--- config.mk ---
export PLATFORM = asap7
export DESIGN_NAME = switch_detect_multi
export DESIGN_NICKNAME = d
export VERILOG_FILES = /design/src/rtl/switch_detect_multi.sv
export SDC_FILE = /design/constraint.sdc
export NUM_CORES = 1
export LEC_CHECK = 0
export BUFFER_PORTS_ARGS = -buffer_cell BUFx2_ASAP7_75t_R
export CAP_MARGIN = 10
export CELL_PAD_IN_SITES_DETAIL_PLACEMENT = 1
export CELL_PAD_IN_SITES_GLOBAL_PLACEMENT = 1
export CORE_AREA = 1 1 21.1 21.3
export CORNER = WC
export CTS_CLUSTER_SIZE = 24
export DETAILED_ROUTE_END_ITERATION = 16
export DIE_AREA = 0 0 22.1 22.3
export PLACE_DENSITY_LB_ADDON = 0.12
export SLEW_MARGIN = 20
export SYNTH_ARGS = -nofsm -noshare
export SYNTH_HDL_FRONTEND = slang
export SYNTH_SLANG_ARGS = --single-unit
--- constraint.sdc ---
# times in ps, capacitances in fF
create_clock -name CLK -period 1180 [get_ports CLK]
set_input_delay 177 -clock CLK [delete_from_list [all_inputs] [get_ports CLK]]
set_output_delay 177 -clock CLK [all_outputs]
set_load 2 [all_outputs]
--- src/rtl/switch_detect_multi.sv ---
// switch_detect_multi: independent per-channel switch edge detectors with
// a 2-FF synchronizer, post-detect lockout and a long-press report.
module switch_detect_multi #(
    parameter int CHANNELS       = 4,
    parameter int LOCKOUT_CYCLES = 100000,
    parameter int LONG_CYCLES    = 5000000,
    parameter int CNT_W          = 23,
    parameter int EDGE_MODE      = 0
) (
    input  logic                CLK,
    input  logic                RST,
    input  logic [CHANNELS-1:0] switch_in,
    output logic [CHANNELS-1:0] detected,
    output logic [CHANNELS-1:0] long_press,
    output logic [CHANNELS-1:0] busy
);
    typedef enum logic [1:0] {IDLE, LOCK, HELD} state_t;
    localparam logic [CNT_W-1:0] LOCK_LOAD = CNT_W'(LOCKOUT_CYCLES - 1);
    localparam logic [CNT_W-1:0] LONG_MAX  = CNT_W'(LONG_CYCLES - 1);
    localparam logic [CNT_W-1:0] LONG_PRE  = CNT_W'(LONG_CYCLES - 2);
    localparam logic [CNT_W-1:0] ONE       = CNT_W'(1);
    for (genvar c = 0; c < CHANNELS; c++) begin : g_ch
        state_t           state, nxt;
        logic             s1, s2, prev, lvl, edg, det, lp;
        logic [CNT_W-1:0] lock_cnt, long_cnt;
        always_ff @(posedge CLK or posedge RST) begin
            if (RST) begin
                s1       <= 1'b0;
                s2       <= 1'b0;
                prev     <= 1'b0;
                state    <= IDLE;
                det      <= 1'b0;
                lp       <= 1'b0;
                lock_cnt <= '0;
                long_cnt <= '0;
            end else begin
                s1       <= switch_in[c];
                s2       <= s1;
                prev     <= s2;
                state    <= nxt;
                det      <= (state == IDLE) && edg;
                // long_cnt reaches LONG_MAX on this same edge, so the pulse lines up with saturation
                lp       <= (state == HELD) && lvl && (long_cnt == LONG_PRE);
                lock_cnt <= (state == IDLE) ? (edg ? LOCK_LOAD : lock_cnt)
                          : (lock_cnt != '0) ? lock_cnt - ONE : '0;
                long_cnt <= (state == IDLE) ? '0
                          : (long_cnt != LONG_MAX) ? long_cnt + ONE : long_cnt;
            end
        end
        always_comb begin
            lvl = (EDGE_MODE == 1) ? ~s2 : s2;
            edg = (EDGE_MODE == 0) ? (s2 & ~prev)
                : (EDGE_MODE == 1) ? (~s2 & prev)
                : (s2 ^ prev);
            nxt = (state == IDLE) ? (edg ? LOCK : IDLE)
                : (state == LOCK) ? ((lock_cnt != '0) ? LOCK
                                    : ((EDGE_MODE != 2) && lvl) ? HELD : IDLE)
                : (state == HELD) ? (lvl ? HELD : IDLE)
                : IDLE;
        end
        assign busy[c]       = (state != IDLE);
        assign detected[c]   = det;
        assign long_press[c] = lp;
    end
endmodule

# == After elaboration in Yosys (flattened, before gate mapping) ==
# Cells that the tools add are included.
# totals
in_bits,6
elab_cells,140
ff_bits,212
out_inout_bits,12
# op_classes
n_reduce_logical,28
n_mux,44
addsub,8
n_bitwise,8
eq_ne,20
# ops
op,n
$mux 23,20
$add 23x1->23 const B,4
$eq 23x23->1 const B,4
$ne 23x23->1 const B,4
$reduce_bool 23->1,4
$sub 23x1->23 const B,4
$mux 2,20
$reduce_bool 2->1,8
$logic_and 1x1->1,12
$eq 2x1->1 const B,4
$eq 2x2->1 const B,4
$logic_not 2->1,4
$ne 2x2->1 const B,4
$and 1x1->1,4
$mux 1,4
$not 1->1,4

# == Depth between registers and ports, before layout ==
# Gate-level depths: netlist of the first run.
# logic_depth
word_depth,4
mapped_depth,9
mapped_depth_nobuf,6

# == Worst setup path after synthesis of the first run ==
# OpenSTA, ideal clock, no wires.
# synth_timing
path_type,reg2reg
startpoint,reg g_ch[2].long_cnt[1]
endpoint,reg g_ch[2].long_cnt[19]
path_buffers,3
stages_incl_launch_ff,9
synth_period_minus_slack_ps,536.9
required_time_ps,1147.0
setup_time_ps,33.0
setup_slack_ps,643.1
arrival_time_ps,504.0
path_cell_list,DFFASRHQNx1 > OR4x1 > BUFx3 > OR5x1 > OR5x1 > BUFx6f > OAI21x1 > OA211x2 > BUFx3
# synth_via
elab_chain_cells,3
elab_cells_between_ends,5
classes_between,add/sub: 1; eq/ne: 1; mux: 2; reduce/logical: 1
# synth_lines
element,line_no,source
from (decl),25,"logic [CNT_W-1:0] lock_cnt, long_cnt;"
from (signal assigned),46,long_cnt <= (state == IDLE) ? '0
$add 23x1->23,47,: (long_cnt != LONG_MAX) ? long_cnt + ONE : long_cnt;
$mux 23,47,
$mux 23,46,
# Parallel ways exist; a longest one is shown, timed or not. The select of a mux whose other input is x is not followed.
# A chain may end at the register's enable or synchronous reset.

# == Final worst setup path of the first run ==
# layout_timing
startpoint,reg g_ch[3].state[0]
endpoint,out busy[3]
# layout_via
elab_chain_cells,1
# layout_lines
element,line_no,source
from (decl),23,"state_t state, nxt;"
from (signal assigned),40,state <= nxt;
$reduce_bool 2->1,61,assign busy[c] = (state != IDLE);
to (decl),15,output logic [CHANNELS-1:0] busy
# Every way passes these cells.

==> reports/results.tsv, run 1 <==
metric	value	unit
Final Cycle Share	61.14	%
most frequent cells in the layout	212 x DFFASRHQNx1, 212 x TIEHIx1, 116 x AND3x1	
Worst setup SP type	flip-flop	
synth unique cells	33	
WS Path Type	flip-flop to primary output	
R2R Path End	g_ch[1].lock_cnt[20]$_DFFE_PP0P_	
top_reg_cell synth	DFFASRHQNx1	
fin. max-slew vios	0	
post-synthesis cell count	1141	
Die H	22.30	um
placed insts	1444	
clock latency on the worst-skew pair	151	ps
worst hold path type	input port to flip-flop	
Total Power	0.4626	mW
Clock Skew	13.72	ps
chip width	22.10	um
Crit Reg-Reg Startpoint	g_ch[1].state[1]$_DFF_PP0_	
Mean Syn Cell Area	0.1467	sq um
Clock Sinks	212	
drt first-iter violations	222	
hold buffers post-CTS	0	
worst endpoint required time	1003	ps
hold_sp	switch_in[0]	
CTS H-tree lvls	1	
Final Instance Area	184.5	sq um
Tmin final	721.4	ps
I/O pin count	18	
starting density of the core	41.82	%
area growth from synthesis to layout	10.22	%
num rows	74	
Avg WL per Cell	2.044	um
Die ar.	492.8	sq um
Hold Crit Depth	1	
Hold EP	g_ch[0].s1$_DFF_PP0_	
global placer's final weighted congestion	0.5415	
Antenna Violating Nets Remaining	0	
Setup TNS Final	0	ps
via count	11052	
DP HPWL	1.996	mm
RSZ-0062 raised after global routing	false	
Residual DRC	0	
Filler Cell Count	2510	
pwr dens	2507	mW/mm^2
Worst Slack Setup Final	458.6	ps
Leak Pwr	1829	nW
IO Port Bufs	17	
Warnings, synthesis	1	
worst-margin pin slew	237.6	ps
n_diodes	0	
Peak VDD IR	869.4	uV
non-filler cells, final	1492	
pre-CTS WS	574.5	ps
Worst EP arrival	544	ps
Clock Path Buffers	3	
share of post-route cells with drive strength above 1	16.89	%
CTS buffer count	29	
Synth async-reset ratio	100.0	%
Register Area	80.37	sq um
post-CTS sizing	0	
Setup violations, final	0	
Initial DRT Pass Iterations	4	
R2R cell count	6	
vias in the first global route	10420	
largest net degree at the start of global routing	93	
slack of the worst reg-to-reg path	575	ps
area of the multi-input gates	76.53	sq um
Post-CTS Setup Inserts	0	
Hold Fails Final Rpt	0	
CP endpoint kind	primary output	
first-pass GRT wire length	5.077	mm
DP Area	176.9	sq um
status	finished, final reports clean	
post-synthesis register bit count	212	
CP max FO	21	
Final nets	1333	
Clk pin slew, worst setup/hold paths	22	ps
max capacitance violation total	0	
CTS tree	built	
total grt overflow	0	
Core Area	400.3	sq um
root buf cell	BUFx4	
Max Freq	1386	MHz
vias per cell	7.408	
Rel. slew slack	25.75	%
Post-Route WL	3.049	mm
Syn Std Cell Area	167.4	sq um
Seq/Total Area, Yosys	48.01	%
GRT Overall Usage	7.466	%
[worst max-delay path: stages, from the launching register on]
cell and delay, ps:
DFFASRHQNx1 110, AND2x2 75, INVx2 59, BUFx2 93, BUFx2 57
[synth_stat cells (all sizes together) (30+ instances only)]
cell type / count / area (sq um)
AO21: 81 / 7.086
NAND2: 51 / 4.461
AND4: 50 / 5.103
OAI21: 57 / 6.648
NOR2: 30 / 2.624
AOI21: 42 / 4.899
AND3: 116 / 10.15
AND2: 56 / 4.899
BUF: 77 / 5.832
DFFASRHQN: 212 / 80.36
INV: 106 / 4.636
OR3: 57 / 4.986
[routing by layer]
metal  vias to the layer above  wire [um]  GRT usage [%]
M3                         297       1500          14.90
M4                          55        147          1.555
M6                           0          0              0
M2                        6508       1334          18.82
M7                           -          0              0
M5                           0         66          1.230
M1                        4192          -              -
[logic make-up (layout without fill, tap and decap cells)]
kind of cell	Yosys count	in the layout	share of synthesized area (%)
buffers and inverters	183	175	6.253
AO/OA/AOI/OAI	255	255	17.11
flip-flops	212	212	48.01
AND/OR/NAND/NOR	458	458	25.54
XOR/XNOR	32	32	3.066
other	1	212	0.02613
[flip-flops by register name, indices dropped and copies added, names as in the netlist]
name	count
g_ch.prev	4
g_ch.det	4
g_ch.state	8
g_ch.lock_cnt	92
g_ch.lp	4
g_ch.long_cnt	92
g_ch.s1	4
g_ch.lvl	4
[worst max path at each step]
stage,start,depth (start not counted),endpoint
finish,g_ch[3].state[0]$_DFF_PP0_,4,busy[3]
global route,g_ch[3].state[0]$_DFF_PP0_,4,busy[3]
CTS,g_ch[3].state[0]$_DFF_PP0_,4,busy[3]
detailed placement,g_ch[1].state[1]$_DFF_PP0_,6,g_ch[1].lock_cnt[20]$_DFFE_PP0P_
global placement,g_ch[1].state[1]$_DFF_PP0_,6,g_ch[1].lock_cnt[20]$_DFFE_PP0P_
floorplan,RST,1,g_ch[0].det$_DFF_PP0_
[layout make-up]
type	count	share of cell area [%]
multi-input combinational	745	41.48
clock buffer	44	3.983
tie	212	5.026
timing repair buffer	21	0.8692
sequential	212	43.56
clock inverter	4	0.1659
inverter	106	2.584
tap	148	2.339
[through the flow]
step / hold slack (ps) / util, %
3_3_place_gp: 67.91 / 44.18
6_report: 27.22 / 46.10
4_1_cts: 17.57 / 46.10
3_5_place_dp: 68.52 / 44.18
5_1_grt: 8.869 / 46.10
2_1_floorplan: 67.23 / -
[power breakdown]
group | internal, mW | switching, mW
Sequential | 0.157 | 0.0360
Combinational | 0.0570 | 0.0550
Clock | 0.0947 | 0.0610
Total | 0.309 | 0.152
(Power assumes the default switching activity.)
==> run 2, diff against run 1 <==
==> constraint.sdc (replaced) <==
# times in ps, capacitances in fF
create_clock -name CLK -period 720 [get_ports CLK]
set_input_delay 108 -clock CLK [delete_from_list [all_inputs] [get_ports CLK]]
set_output_delay 108 -clock CLK [all_outputs]
set_load 2 [all_outputs]
==> reports/results.tsv, run 2 (same netlist as run 1, synthesis figures left out) <==
metric	value	unit	change
worst endpoint required time	612	ps	was 1003 ps
fin util	46.55	%	was 46.10%
Filler Cell Count	2516		was 2510
vias per cell	7.433		was 7.408
Die H	22.30	um	unchanged
M3 WL post-DR	1.534	mm	was 1.500 mm
Max Freq	1539	MHz	
Avg WL per Cell	2.029	um	was 2.044 um
area growth from synthesis to layout	11.30	%	was 10.22%
Total Power	0.7483	mW	was 0.4626 mW
Die ar.	492.8	sq um	unchanged
Final nets	1354		was 1333
Worst EP arrival	542	ps	was 544 ps
Setup TNS Final	0	ps	unchanged
vias in the first global route	10493		was 10420
Peak VDD IR	1471	uV	was 869.4 uV
via count	11253		was 11052
Clk pin slew, worst setup/hold paths	24	ps	was 22 ps
Clock Path Buffers	3		unchanged
worst hold path type	input port to asynchronous set/reset pin		was input port to flip-flop
Clock Sinks	212		unchanged
RSZ-0062 raised after global routing	false		unchanged
chip width	22.10	um	unchanged
GRT Overall Usage	7.515	%	was 7.466%
Setup violations, final	0		unchanged
Largest regs	g_ch.lock_cnt (92), g_ch.long_cnt (92), g_ch.state (8)		unchanged
Post-Route WL	3.072	mm	was 3.049 mm
largest net degree at the start of global routing	91		was 93
num rows	74		unchanged
Core Area	400.3	sq um	unchanged
Rel. slew slack	32.78	%	was 25.75%
CTS buffer count	29		unchanged
drt first-iter violations	196		was 222
pre-CTS WS	128.9	ps	was 574.5 ps
max capacitance violation total	0		unchanged
worst-margin pin slew	215.1	ps	was 237.6 ps
fin. max-slew vios	0		unchanged
n_diodes	0		unchanged
global placer's final weighted congestion	0.5452		was 0.5415
I/O pin count	18		unchanged
IO Port Bufs	17		unchanged
first-pass GRT wire length	5.087	mm	was 5.077 mm
DR top layer	M5		unchanged
share of post-route cells with drive strength above 1	18.23	%	was 16.89%
Antenna Violating Nets Remaining	0		unchanged
Residual DRC	0		unchanged
pwr dens	4016	mW/mm^2	was 2507 mW/mm^2
Final Cycle Share	90.27	%	
final hold slack	33.00	ps	was 27.22 ps
Hold Fails Final Rpt	0		unchanged
CP max FO	35		was 21
Leak Pwr	1859	nW	was 1829 nW
Post-CTS Setup Inserts	0		unchanged
total grt overflow	0		unchanged
slack of the worst reg-to-reg path	126	ps	was 575 ps
status	finished, final reports clean		unchanged
DP HPWL	2.003	mm	was 1.996 mm
CP endpoint kind	primary output		unchanged
starting density of the core	41.82	%	unchanged
most frequent cells in the layout	212 x DFFASRHQNx1, 212 x TIEHIx1, 116 x AND3x1		unchanged
CTS H-tree lvls	1		unchanged
clock latency on the worst-skew pair	148	ps	was 151 ps
Tmin final	649.9	ps	
M4 wire length	162	um	was 147 um
Clock Skew	11.93	ps	was 13.72 ps
Worst setup SP type	flip-flop		unchanged
WS Path Type	flip-flop to primary output		unchanged
CTS tree	built		unchanged
root buf cell	BUFx4		unchanged
Worst Slack Setup Final	70.09	ps	was 458.6 ps
Initial DRT Pass Iterations	4		unchanged
wire length on M2	1.303	mm	was 1.334 mm
[run 2: what timing repair did]
item / CTS / global route
endpoints found under the hold margin: 4 / 32
resized for setup: 0 / 0
hold buffers: 8 / 6
[run 2: path summary, 6_finish.rpt]
kind                                                 start                               end  cells past startpoint
hold reg to reg                       g_ch[2].s1$_DFF_PP0_             g_ch[2].lvl$_DFF_PP0_                      1
min in group CLK                              switch_in[3]              g_ch[3].s1$_DFF_PP0_                      4
max in group asynchronous                              RST        g_ch[2].state[1]$_DFF_PP0_                      6
hold / removal                                         RST              g_ch[1].s1$_DFF_PP0_                      4
setup / recovery                g_ch[1].state[1]$_DFF_PP0_                           busy[1]                      4
setup reg to reg           g_ch[2].long_cnt[0]$_DFFE_PP0P_  g_ch[2].long_cnt[18]$_DFFE_PP0P_                      5
[run 2: through the flow]
stage | cells | area, sq um
finish | 1514 | 186.3
global route | 1514 | 186.3
CTS | 1504 | 185.0
detailed placement | 1447 | 177.1
global placement | 1447 | 177.1
floorplan | 1352 | 176.7
[run 2: area by class of cell]
cell class                      instances  area, sq um  area share [%]
Timing Repair Buffer                   42        3.791           2.035
Inverter                              106        4.768           2.559
Tap cell                              148        4.316           2.316
Clock buffer                           44        6.911           3.709
Sequential cell                       212        80.37           43.13
Clock inverter                          5       0.3645          0.1956
Tie cell                              212        9.273           4.977
Multi-Input combinational cell        745        76.53           41.08
[run 2: power breakdown]
part           total, mW  leakage, nW  switching, mW  internal, mW
Combinational      0.187         1280         0.0905        0.0953
Sequential         0.316          444         0.0586         0.257
Clock              0.245          134          0.100         0.144
[run 2: critical path, stage by stage (launching register included)]
cell	delay, ps
DFFASRHQNx1	112
AND2x2	73
INVx2	21
BUFx2	115
BUFx2	70
[run 2: routing by layer]
layer  track usage [%]  vias up
M6                   0        0
M7                   0        -
M3               15.25      341
M1                   -     4235
M4               1.468       56
M5               1.311        0
M2               18.67     6621
==> run 3, diff against run 2 <==
--- a/config.mk
+++ b/config.mk
@@ -11,6 +11,7 @@
 export CELL_PAD_IN_SITES_GLOBAL_PLACEMENT = 1
 export CORE_AREA = 1 1 21.1 21.3
 export CORNER = WC
+export CTS_BUF_LIST = BUFx2_ASAP7_75t_R
 export CTS_CLUSTER_SIZE = 24
 export DETAILED_ROUTE_END_ITERATION = 16
 export DIE_AREA = 0 0 22.1 22.3
==> reports/results.tsv, run 3 (same netlist as run 1, synthesis figures left out) <==
metric	value	unit	change
clock latency on the worst-skew pair	153	ps	was 148 ps
global placer's final weighted congestion	0.5452		unchanged
Total Power	0.6715	mW	was 0.7483 mW
final hold slack	8.071	ps	was 33.00 ps
DP HPWL	2.003	mm	unchanged
Peak VDD IR	1383	uV	was 1471 uV
Tmin final	662.8	ps	was 649.9 ps
chip width	22.10	um	unchanged
Die ar.	492.8	sq um	unchanged
area growth from synthesis to layout	9.649	%	was 11.30%
pre-CTS WS	128.9	ps	unchanged
Setup TNS Final	0	ps	unchanged
Clock Path Buffers	3		unchanged
CTS buffer count	42		was 29
starting density of the core	41.82	%	unchanged
CP endpoint kind	primary output		unchanged
Avg WL per Cell	2.007	um	was 2.029 um
first-pass GRT wire length	5.111	mm	was 5.087 mm
Antenna Violating Nets Remaining	0		unchanged
Residual DRC	0		unchanged
Worst path max stage delay	116	ps	was 115 ps
Switching Share	37.82	%	was 33.36%
non-filler cells, final	1537		was 1514
internal power	0.4158	mW	was 0.4968 mW
Critical Path Most Common Cell	BUFx2		unchanged
post-CTS sizing	0		unchanged
vias in the first global route	10598		was 10493
Worst Slack Setup Final	57.21	ps	was 70.09 ps
GRT Overall Usage	7.659	%	was 7.515%
vias per cell	7.363		was 7.433
R2R cell count	5		unchanged
CP max stage cell	BUFx2		unchanged
IO Port Bufs	17		unchanged
fin util	45.86	%	was 46.55%
I/O pin count	18		unchanged
Largest regs	g_ch.lock_cnt (92), g_ch.long_cnt (92), g_ch.state (8)		unchanged
Net Sw Power	0.2540	mW	was 0.2497 mW
total grt overflow	0		unchanged
Leak Pwr	1777	nW	was 1859 nW
pwr dens	3658	mW/mm^2	was 4016 mW/mm^2
max capacitance violation total	0		unchanged
share of post-route cells with drive strength above 1	19.58	%	was 18.23%
status	finished, final reports clean		unchanged
CP max FO	35		unchanged
Final Instance Area	183.6	sq um	was 186.3 sq um
worst-margin pin slew	300.2	ps	was 215.1 ps
Core Area	400.3	sq um	unchanged
combinational fraction of design power	27.8	%	was 25.0%
Filler Cell Count	2536		was 2516
Clock Skew	17.81	ps	was 11.93 ps
worst endpoint required time	612	ps	about the same
Die H	22.30	um	unchanged
Rel. slew slack	6.177	%	was 32.78%
largest net degree at the start of global routing	91		unchanged
RSZ-0062 raised after global routing	false		unchanged
DP Area	177.1	sq um	unchanged
crit path cell chain	AND2x2 > INVx2 > BUFx2 > BUFx2		unchanged
Post-Route WL	3.085	mm	was 3.072 mm
Clk pin slew, worst setup/hold paths	37	ps	was 24 ps
Hold Fails Final Rpt	0		unchanged
Initial DRT Pass Iterations	4		unchanged
root buf cell	BUFx2		was BUFx4
Seq pwr share	46.9	%	was 42.3%
Setup violations, final	0		unchanged
Clock Sinks	212		unchanged
fin. max-slew vios	0		unchanged
drt first-iter violations	241		was 196
CTS tree	built		unchanged
Worst EP arrival	555	ps	was 542 ps
n_diodes	0		unchanged
num rows	74		unchanged
Final Cycle Share	92.05	%	was 90.27%
Clk pwr share	25.3	%	was 32.7%
worst hold path type	input port to asynchronous set/reset pin		unchanged
CTS H-tree lvls	2		was 1
Worst setup SP type	flip-flop		unchanged
WS Path Type	flip-flop to primary output		unchanged
placed insts	1447		unchanged
Max Freq	1509	MHz	was 1539 MHz
Final nets	1366		was 1354
via count	11317		was 11253
most frequent cells in the layout	212 x DFFASRHQNx1, 212 x TIEHIx1, 116 x AND3x1		unchanged
## run 3: cell types whose count changed in the layout (fill, tap and decap cells not counted)
cell,previous run,this run
BUFx2,43,94
BUFx8,29,0
INVx2,4,20
BUFx10,5,0
INVx3,5,0
BUFx4,3,0
BUFx16f,2,0
## run 3: layer usage
layer	global-route usage (%)	wire length [um]	share of wire, %	vias up
M7	0	0	0	-
M6	0	0	0	0
M5	1.650	72	2.3	0
M4	2.151	180	5.8	80
M3	15.09	1525	49	357
M2	18.68	1307	42	6610
M1	-	-	-	4270
## run 3: power groups by stage
stage          Combinational, mW  Sequential (mW)  Clock, mW
2_1_floorplan              0.189            0.305          0
3_3_place_gp               0.182            0.320          0
3_5_place_dp               0.186            0.320          0
4_1_cts                    0.186            0.315      0.175
5_1_grt                    0.198            0.320      0.188
6_report                   0.186            0.315      0.170
## run 3: area by class of cell
cell class	count	area (sq um)	share of cell area [%]
clock buffer	57	4.155	2.264
inverter	106	4.768	2.597
clock inverter	16	0.9331	0.5083
timing repair buffer	41	3.222	1.755
tie	212	9.273	5.052
tap	148	4.316	2.351
sequential	212	80.37	43.78
multi-input combinational	745	76.53	41.69
## run 3: repair_timing
item                                    CTS  global route
endpoints found under the setup margin    0             0
hold buffers                             13             2
setup buffers                             0             0
hold endpoints to repair                 31             2
## run 3: final timing paths
check / end / start / slack [ps]
setup reg to reg: g_ch[2].long_cnt[18]$_DFFE_PP0P_ / g_ch[2].long_cnt[0]$_DFFE_PP0P_ / 125
max in group asynchronous: g_ch[2].long_cnt[6]$_DFFE_PP0P_ / RST / 454
min in group CLK: g_ch[1].s1$_DFF_PP0_ / switch_in[1] / 30
hold / removal: g_ch[1].s1$_DFF_PP0_ / RST / 8
hold reg to reg: g_ch[2].lvl$_DFF_PP0_ / g_ch[2].s1$_DFF_PP0_ / 62
setup / recovery: busy[1] / g_ch[1].state[1]$_DFF_PP0_ / 57
## run 3: worst max-delay path, delay by kind of cell, from the launching register on
kind / cells / cell delay, ps
buffers and inverters: 3 / 208
DFF: 1 / 116
and+or+nand+nor: 1 / 74
